[config.mk]
export PLATFORM = ihp-sg13g2
export DESIGN_NAME = logic_pipe
export DESIGN_NICKNAME = d
export VERILOG_FILES = /design/src/rtl/logic_pipe.sv
export SDC_FILE = /design/constraint.sdc
export NUM_CORES = 1
export LEC_CHECK = 0
export BUFFER_PORTS_ARGS = -buffer_cell sg13g2_buf_2
export CORE_MARGIN = 25
export CORE_UTILIZATION = 45
export DETAILED_ROUTE_END_ITERATION = 8
export PLACE_DENSITY = 0.67
export SYNTH_ARGS = -nofsm -noshare
export SYNTH_HDL_FRONTEND = slang
export SYNTH_SLANG_ARGS = --single-unit
[constraint.sdc]
create_clock -name clk -period 2.4 [get_ports clk]
set_input_delay 0.48 -clock clk [delete_from_list [all_inputs] [get_ports clk]]
set_output_delay 0.48 -clock clk [all_outputs]
set_load 0.01 [all_outputs]
[src/rtl/logic_pipe.sv]
// logic_pipe: two-stage bitwise pipeline with valid/ready flow control.
// Stage 1 captures A, A^B, ~(A^B)&A and ~A&C from one accepted input;
// stage 2 combines them into D = a1 ^ d1 and F = y1 | f1.
// A counter reports the number of results delivered since reset.
//
// Handshake: a transfer happens on a port in every cycle where its valid
// and ready are both high at the rising edge of clk. A producer holds
// valid and its payload stable until it sees ready. Ready may depend
// combinationally on the downstream ready, but never on the valid of the
// same port.
module logic_pipe #(
    parameter int W     = 8,
    parameter int CNT_W = 16
) (
    input  logic             clk,
    input  logic             rst,
    input  logic             in_valid,
    output logic             in_ready,
    input  logic [W-1:0]     A,
    input  logic [W-1:0]     B,
    input  logic [W-1:0]     C,
    output logic             out_valid,
    input  logic             out_ready,
    output logic [W-1:0]     D,
    output logic [W-1:0]     F,
    output logic [CNT_W-1:0] count
);

    // Stage-1 occupancy and the four intermediate terms of one transaction.
    logic         s1_valid;
    logic [W-1:0] a1;
    logic [W-1:0] d1;
    logic [W-1:0] y1;
    logic [W-1:0] f1;

    // Handshake terms shared by both stages.
    logic s2_ready;
    logic in_xfer;
    logic out_xfer;
    logic s1_move;

    // Flow control: stage 2 can take data when it is empty or draining this
    // cycle; stage 1 can take data when it is empty or moving forward.
    // The rst term forces in_ready high while reset is applied; any transfer
    // seen in such a cycle is discarded by the reset branches below.
    always_comb begin
        s2_ready = ~out_valid | out_ready;
        in_ready = rst | ~s1_valid | s2_ready;
        in_xfer  = in_valid & in_ready;
        out_xfer = out_valid & out_ready;
        s1_move  = s1_valid & s2_ready;
    end

    // Stage 1: capture the intermediate terms of an accepted input.
    always_ff @(posedge clk) begin
        if (rst) begin
            s1_valid <= 1'b0;
            a1       <= '0;
            d1       <= '0;
            y1       <= '0;
            f1       <= '0;
        end else begin
            if (in_xfer) begin
                a1 <= A;
                d1 <= A ^ B;
                y1 <= ~(A ^ B) & A;
                f1 <= ~A & C;
            end
            if (in_xfer) begin
                s1_valid <= 1'b1;
            end else if (s1_move) begin
                s1_valid <= 1'b0;
            end
        end
    end

    // Stage 2: combine the stage-1 terms; hold while the consumer stalls.
    always_ff @(posedge clk) begin
        if (rst) begin
            out_valid <= 1'b0;
            D         <= '0;
            F         <= '0;
        end else begin
            if (s1_move) begin
                D         <= a1 ^ d1;
                F         <= y1 | f1;
                out_valid <= 1'b1;
            end else if (out_xfer) begin
                out_valid <= 1'b0;
            end
        end
    end

    // Delivered-result counter; wraps silently at 2^CNT_W.
    always_ff @(posedge clk) begin
        if (rst) begin
            count <= '0;
        end else if (out_xfer) begin
            count <= count + CNT_W'(1);
        end
    end

endmodule

[ihp-sg13g2_excerpts/config.mk]
# From ihp-sg13g2/config.mk (excerpt)
# A value set with ?= is a default, which the design's own settings replace.
export DONT_USE_CELLS += \
sg13g2_lgcp_1 \
sg13g2_sighold \
sg13g2_slgcp_1 \
sg13g2_dfrbp_2
export MIN_ROUTING_LAYER    ?= Metal2
export MAX_ROUTING_LAYER    ?= Metal5
[ihp-sg13g2_excerpts/tech.lef]
# From ihp-sg13g2/lef/sg13g2_tech.lef (excerpt)
LAYER Metal1
  TYPE ROUTING ;
  DIRECTION HORIZONTAL ;
  PITCH 0.42 ;
  WIDTH 0.16 ;
END Metal1
LAYER Metal2
  TYPE ROUTING ;
  DIRECTION VERTICAL ;
  PITCH 0.48 ;
  WIDTH 0.20 ;
END Metal2
LAYER Metal3
  TYPE ROUTING ;
  DIRECTION HORIZONTAL ;
  PITCH 0.42 ;
  WIDTH 0.20 ;
END Metal3
LAYER Metal4
  TYPE ROUTING ;
  DIRECTION VERTICAL ;
  PITCH 0.48 ;
  WIDTH 0.20 ;
END Metal4
LAYER Metal5
  TYPE ROUTING ;
  DIRECTION HORIZONTAL ;
  PITCH 0.42 ;
  WIDTH 0.20 ;
END Metal5
# From ihp-sg13g2/lef/sg13g2_stdcell.lef (excerpt)
SITE CoreSite
  CLASS CORE ;
  SIZE 0.48 BY 3.78 ;
END CoreSite
[ihp-sg13g2_excerpts/setRC.tcl]
# From ihp-sg13g2/setRC.tcl (excerpt)
# kohm/um and pF/um, for estimates until the routed wires are extracted.
set_layer_rc -layer Metal2 -resistance 2.53519E-03 -capacitance 1.69121E-04
set_layer_rc -layer Metal3 -resistance 1.54329E-03 -capacitance 1.82832E-04
set_layer_rc -layer Metal4 -resistance 6.31424E-04 -capacitance 1.66454E-04
set_layer_rc -layer Metal5 -resistance 6.84051E-04 -capacitance 8.57431E-05
set_wire_rc -signal -resistance 2.07259E-03 -capacitance 1.73072E-04
set_wire_rc -clock -resistance 2.48603E-03 -capacitance 1.44812E-04
[ihp-sg13g2_excerpts/cells.lib]
/* Excerpt of the cell library that the flow read, with its values unchanged. Cells: for some kinds
   of gate, the type with the most instances after synthesis. Some cells of the worst setup path
   after layout are included. Delay tables are given for some arcs of that path. Further tables are
   examples, with their first few index points only. Everything else is left out. */
/* ihp-sg13g2/lib/sg13g2_stdcell_typ_1p20V_25C.lib */
library (sg13g2_stdcell_typ_1p20V_25C) {
  delay_model : table_lookup;
  capacitive_load_unit (1,pf);
  leakage_power_unit : "1pW";
  time_unit : "1ns";
  voltage_unit : "1V";
  nom_temperature : 25;
  nom_voltage : 1.2;
  operating_conditions (sg13g2_stdcell_typ_1p20V_25C) {
    process : 1;
    temperature : 25;
    voltage : 1.2;
  }
  lu_table_template (TIMING_DELAY_7x7ds1) {
    variable_1 : input_net_transition;
    variable_2 : total_output_net_capacitance;
  }
  power_lut_template (passive_POWER_7x1ds1) {
    variable_1 : input_transition_time;
  }
  cell (sg13g2_a21oi_1) {
    area : 9.072;
    cell_leakage_power : 114.477;
    pin (Y) {
      direction : "output";
      function : "!((A1*A2)+B1)";
    }
    pin (A1) {
      direction : "input";
      capacitance : 0.00301392;
      rise_capacitance : 0.00298592;
      fall_capacitance : 0.00304192;
    }
    pin (A2) {
      direction : "input";
      capacitance : 0.00304949;
      rise_capacitance : 0.00309582;
      fall_capacitance : 0.00300316;
    }
    pin (B1) {
      direction : "input";
      capacitance : 0.00287829;
      rise_capacitance : 0.0029488;
      fall_capacitance : 0.00280779;
    }
  }
  cell (sg13g2_buf_2) {
    area : 9.072;
    pin (X) {
      direction : "output";
      function : "A";
      timing () {
        related_pin : "A";
        timing_sense : positive_unate;
        timing_type : combinational;
        cell_fall (TIMING_DELAY_7x7ds1) {
          index_1 ("0.0186, 0.0966, 0.174, 0.3294, 0.6408, 1.263, 2.5074");
          index_2 ("0.001, 0.0468, 0.078, 0.1296, 0.216, 0.36, 0.6");
          values ( \
            "0.0610477, 0.122568, 0.157706, 0.215185, 0.311077, 0.470558, 0.736255", \
            "0.0973287, 0.160149, 0.195372, 0.252816, 0.348678, 0.508213, 0.773823", \
            "0.121182, 0.185907, 0.221283, 0.278717, 0.374545, 0.533945, 0.799671", \
            "0.154834, 0.224317, 0.259635, 0.317004, 0.4127, 0.572011, 0.837483", \
            "0.200369, 0.278554, 0.314848, 0.371552, 0.466412, 0.625818, 0.890958", \
            "0.25536, 0.348347, 0.386094, 0.442896, 0.537948, 0.696205, 0.961124", \
            "0.323575, 0.436744, 0.478766, 0.539276, 0.635419, 0.794093, 1.05872" \
          );
        }
      }
    }
    pin (A) {
      direction : "input";
      capacitance : 0.00261926;
      rise_capacitance : 0.002663;
      fall_capacitance : 0.00257552;
    }
  }
  cell (sg13g2_dfrbpq_1) {
    area : 48.9888;
    cell_leakage_power : 510.516;
    pin (Q) {
      direction : "output";
      function : "IQ";
    }
    pin (CLK) {
      direction : "input";
      capacitance : 0.00276968;
      rise_capacitance : 0.00296935;
      fall_capacitance : 0.00253673;
      internal_power () {
        rise_power (passive_POWER_7x1ds1) {
          index_1 ("0.0186, 0.0966");
          values ( \
            "0.0110468, 0.0106605" \
          );
        }
      }
    }
    pin (D) {
      direction : "input";
      capacitance : 0.00141962;
      rise_capacitance : 0.00140953;
      fall_capacitance : 0.00142972;
    }
    pin (RESET_B) {
      direction : "input";
      capacitance : 0.00508666;
      rise_capacitance : 0.00509659;
      fall_capacitance : 0.00507838;
    }
    ff (IQ,IQN) {
      clear : "RESET_B'";
      clocked_on : "CLK";
      next_state : "D";
    }
  }
  cell (sg13g2_nand2_1) {
    area : 7.2576;
    cell_leakage_power : 81.2456;
    pin (Y) {
      direction : "output";
      function : "!(A*B)";
      timing () {
        related_pin : "A";
        timing_sense : negative_unate;
        timing_type : combinational;
        cell_fall (TIMING_DELAY_7x7ds1) {
          index_1 ("0.0186, 0.0966, 0.174, 0.3294, 0.6408, 1.263, 2.5074");
          index_2 ("0.001, 0.0234, 0.039, 0.0648, 0.108, 0.18, 0.3");
          values ( \
            "0.0301493, 0.124142, 0.187883, 0.29313, 0.469409, 0.762919, 1.25192", \
            "0.0529312, 0.165599, 0.230177, 0.335584, 0.511926, 0.805905, 1.2946", \
            "0.0657727, 0.201198, 0.27019, 0.377409, 0.55381, 0.84744, 1.33675", \
            "0.083334, 0.257155, 0.338092, 0.455491, 0.636576, 0.930417, 1.41947", \
            "0.108238, 0.339725, 0.442995, 0.58445, 0.789091, 1.09727, 1.58804", \
            "0.142924, 0.458353, 0.594399, 0.778627, 1.03151, 1.38982, 1.91688", \
            "0.191579, 0.617376, 0.80621, 1.05328, 1.38733, 1.84044, 2.47157" \
          );
        }
      }
    }
    pin (A) {
      direction : "input";
      capacitance : 0.00288593;
      rise_capacitance : 0.00292764;
      fall_capacitance : 0.00284422;
    }
    pin (B) {
      direction : "input";
      capacitance : 0.00297812;
      rise_capacitance : 0.00309603;
      fall_capacitance : 0.0028602;
    }
  }
  cell (sg13g2_nor2_1) {
    area : 7.2576;
    cell_leakage_power : 82.9235;
    pin (Y) {
      direction : "output";
      function : "!(A+B)";
    }
    pin (A) {
      direction : "input";
      capacitance : 0.00304068;
      rise_capacitance : 0.00301218;
      fall_capacitance : 0.00306918;
    }
    pin (B) {
      direction : "input";
      capacitance : 0.00291906;
      rise_capacitance : 0.00299277;
      fall_capacitance : 0.00284534;
    }
  }
  cell (sg13g2_xor2_1) {
    area : 14.5152;
    cell_leakage_power : 184.817;
    pin (X) {
      direction : "output";
      function : "(A^B)";
    }
    pin (A) {
      direction : "input";
      capacitance : 0.00574527;
      rise_capacitance : 0.00581365;
      fall_capacitance : 0.00567688;
    }
    pin (B) {
      direction : "input";
      capacitance : 0.00513561;
      rise_capacitance : 0.00521677;
      fall_capacitance : 0.00505445;
    }
  }
}
# Use of the excerpt's cells after synthesis
[synth_cell_usage]
columns = ["cell", "count", "total_area_um2"]
rows = [
  ["dfrbpq_1", 66, 3233.3],
  ["nor2_1", 50, 362.9],
  ["nand2_1", 38, 275.8],
  ["a21oi_1", 31, 281.2],
  ["xor2_1", 21, 304.8],
  ["buf_2", 3, 27.2],
  ["types not in the excerpt (23)", 113, 1192.1],
  ["all cells", 322, 5677.3],
]

# Cell delays on the worst setup path of the routed design
# Loads are pin plus wire capacitance. Wire resistance can move a delay away from a plain table lookup.
[layout_launch]
path_kind = "reg-to-output"
launch_clk_at_ns = 0.3290
[layout_path_arcs]
columns = ["cell", "arc", "edges", "wire_delay_in_ns", "input_slew_ns", "fanout", "output_load_pF", "arc_delay_ns"]
rows = [
  ["dfrbpq_1", "CLK->Q", "rise->rise", 0.0000, 0.0330, 7, 0.0285, 0.2425],
  ["nor2b_1", "B_N->Y", "rise->rise", 0.0006, 0.1215, 4, 0.0221, 0.2363],
  ["nand2_1", "A->Y", "rise->fall", 0.0002, 0.1968, 2, 0.0075, 0.1091],
  ["buf_2", "A->X", "fall->fall", 0.0001, 0.0812, 1, 0.0137, 0.1075],
]
[layout_capture]
t_arrival_ns = 1.0254
t_required_ns = 1.9200
slack_ns = 0.8946

==> summary.txt <==
Outcome
  • Status: finished, violations left
  • Failing checks: max-fanout violations

Setup path
  • Critical path class: register to primary output
  • Critical path data required time: around 1.9 ns
  • Cells along the critical path: nor2b_1 > nand2_1 > buf_2
  • Critical path buffers and inverters: 1
  • Critical-path maximum fanout: 7
  • Worst path top cell family by delay: simple AND/OR/NAND/NOR gates
  • Type of origin of the critical path: register
  • Arrival time worst endpoint: 1.03 ns
  • Max stage delay on crit path: 0.24 ns
  • Crit. End Element: primary output
  • Slowest CP cell: dfrbpq_1

Timing
  • RSZ-0062 raised after global routing: false
  • # setup viols final: 0
  • Relative slew slack: around 87%
  • Slew Limit Fails: 0
  • Crit share post-route: 62.73%
  • Fmax: 664.3 MHz
  • Worst slew pin tran: 0.3256 ns
  • Max-fanout violation count: 1
  • Min Tclk post-route: 1.505 ns
  • Worst Hold Slack: 0.2957 ns
  • Final Skew: 0.002025 ns
  • Fin Setup TNS: 0 ns
  • Final hold vios: 0

Detailed routing
  • Antenna Nets Post-Route: 0
  • Drt pass-1 iters: 4
  • DR vias: roughly 2500
  • WL Metal3: 4282 um
  • Drc violations: 0
  • DR iter-0 viols: 125
  • Metal4 wire len: 109 um
  • Post-DR vias/cell: 5.203
  • WL final: 10390 um
  • Avg WL per Cell: between 20 and 25 um
  • Metal2 WL: approximately 6000 um

Floorplan
  • Io pins: 62
  • Die Y: 162.3 um
  • Core area: 12260 um2
  • FP Rows: 29
  • Die width: 162.3 um
  • Initial Utilization: between 40% and 50%
  • Die ar.: 26350 um2
  • Tap cells: 0

Yosys
  • Syn Area/Cell: around 18 um2
  • Unique cell type count in the Yosys netlist: 29
  • Syn Inst Count: approximately 320
  • Ys Warns: 1
  • Cell area after synthesis: 5677 um2
  • Register area share after synthesis: 56.95%
  • Register bit total from synthesis: 66

Final layout
  • Filler instances: 705
  • Area growth syn-to-layout: 25.15%
  • FF/Latch Area: 3233 um2
  • Design Area, Final: just over 7000 um2
  • Nets: 499
  • Core Util, Final: 57.95%
  • Multi-input gate area: 2183 um2
  • Diode count: 0
  • Fraction of layout cells with a size suffix above 1: 16.98%

Clock network
  • Clock Pin Slew Worst Setup and Hold Paths: 0.03 ns
  • TritonCTS clock tree: done
  • CTS Buf Count: 17
  • Clock sinks: 66
  • Worst-skew pair later-pin latency: 0.33 ns
  • CTS Hold Bufs: 0
  • CTS root buffer: buf_4
  • Deepest clock path buffer count: 2
  • Postcts setup bufs: 0
  • H-tree depth: 4
  • Post_cts resized: 0

Pwr
  • P_leak: approximately 350 nW
  • Tot Pwr: 2.552 mW
  • Peak supply drop: 0.003135 V
  • Pwr dens: 359.2 nW/um2

Min path
  • Hold Crit Class: register to register

Global routing
  • Global-route wire length before repair: ~16000 um
  • Gr usage total: approximately 5.6%
  • Gr ovfl total: 0
  • Initial antenna violation count: 0
  • Vias in the first global route: 2606
  • Largest net degree at the start of global routing: 17

Placed design
  • Detailed Place HPWL: 8169 um
  • Placed cell area: 6637 um2
  • Routability cong.: 0.5050
  • IO Port Bufs: between 60 and 70

Flow run
  • Total of max-cap violations: 0
[cell usage after synthesis]
library cell | n | area share, %
nand3b_1 | 10 | 2.2
nor2_1 | 50 | 6.4
a21o_1 | 1 | 0.22
or2_1 | 1 | 0.16
buf_1 | 10 | 1.3
buf_4 | 1 | 0.26
and4_1 | 1 | 0.26
nor3_1 | 32 | 5.1
buf_8 | 5 | 2.1
xnor2_1 | 4 | 1.0
o21ai_1 | 7 | 1.1
inv_1 | 4 | 0.38
nand2_1 | 38 | 4.9
buf_2 | 3 | 0.48
nand3_1 | 13 | 2.1
nand4_1 | 7 | 1.3
dfrbpq_1 | 66 | 57
or3_1 | 3 | 0.67
nor2b_1 | 3 | 0.48
and4_2 | 2 | 0.58
nor4_1 | 1 | 0.19
xor2_1 | 21 | 5.4
tiehi | 1 | 0.13
nor2_2 | 1 | 0.19
nand2b_1 | 1 | 0.16
and2_1 | 3 | 0.48
a21oi_1 | 31 | 5.0
a21oi_2 | 1 | 0.26
mux2_1 | 1 | 0.32
[logic make-up (layout without fill, tap and decap cells)]
family          Yosys count  after routing  share of synthesized area [%]
xor+xnor                 25             25                          6.392
other cells               1             66                         0.1278
buf+inv                  23            119                          4.474
compound gates           40             40                          6.552
simple gates            166            166                          25.18
mux                       1              1                         0.3196
flops                    66             66                          56.95
[per-stage QoR]
stage	instances	setup slack, ns
finish	483	0.8946
global route	483	0.7874
CTS	483	0.8700
detailed placement	452	0.7490
global placement	452	0.8217
floorplan	387	1.131
[placed cells by master (no fill, tap or decap)]
master,count
nand3_1,13
nand4_1,7
mux2_1,1
or3_1,3
a21oi_1,31
tiehi,66
o21ai_1,7
nor2b_1,3
a21oi_2,1
and4_2,2
xor2_1,21
inv_1,18
buf_1,23
dfrbpq_1,66
buf_2,61
nand2b_1,1
nor2_2,1
and4_1,1
nor3_1,32
buf_4,1
nor4_1,1
xnor2_1,4
or2_1,1
nand3b_1,10
buf_8,16
and2_1,3
nor2_1,50
a21o_1,1
nand2_1,38
[worst min-delay path, cell delays in order (launching register included)]
cell,delay (ns)
dfrbpq_1,0.18
nand2_1,0.03
a21oi_1,0.05
[state kept, by name, summed over array words and instances, names as in the netlist]
| signal | count |
|---|---|
| d1 | 8 |
| y1 | 8 |
| F | 8 |
| D | 8 |
| f1 | 8 |
| count | 16 |
| a1 | 8 |
| s1_valid | 1 |
| out_valid | 1 |
[where the power goes]
group	switching, mW	internal, mW	total (mW)
Clock	0.320	0.519	0.839
Combinational	0.0869	0.0626	0.150
Sequential	0.0174	1.55	1.56
Total	0.424	2.13	2.55
[layout make-up]
type | instances | share of cell area (%)
Inverter | 4 | 0.3064
Clock buffer | 17 | 5.516
Tie cell | 66 | 6.742
Timing Repair Buffer | 84 | 10.14
Clock inverter | 14 | 1.073
Multi-Input combinational cell | 232 | 30.72
Sequential cell | 66 | 45.51
[worst paths after layout]
check	start	to	slack [ns]	depth (start not counted)
max	out_valid	in_ready	0.89	3
min	f1[7]	f1[7]	0.30	2
max reg2reg	out_valid	y1[6]	1.02	6
min reg2reg	f1[7]	f1[7]	0.30	2
[layer usage]
metal   global-route usage [%]  share of wire [%]  vias up
Metal1                       -                  -     1388
Metal2                   14.97                 58     1098
Metal3                   8.234                 41       27
Metal4                 0.08645                1.0        0
Metal5                       0                  0        -
Note: power is estimated with default switching activity, not from simulation.
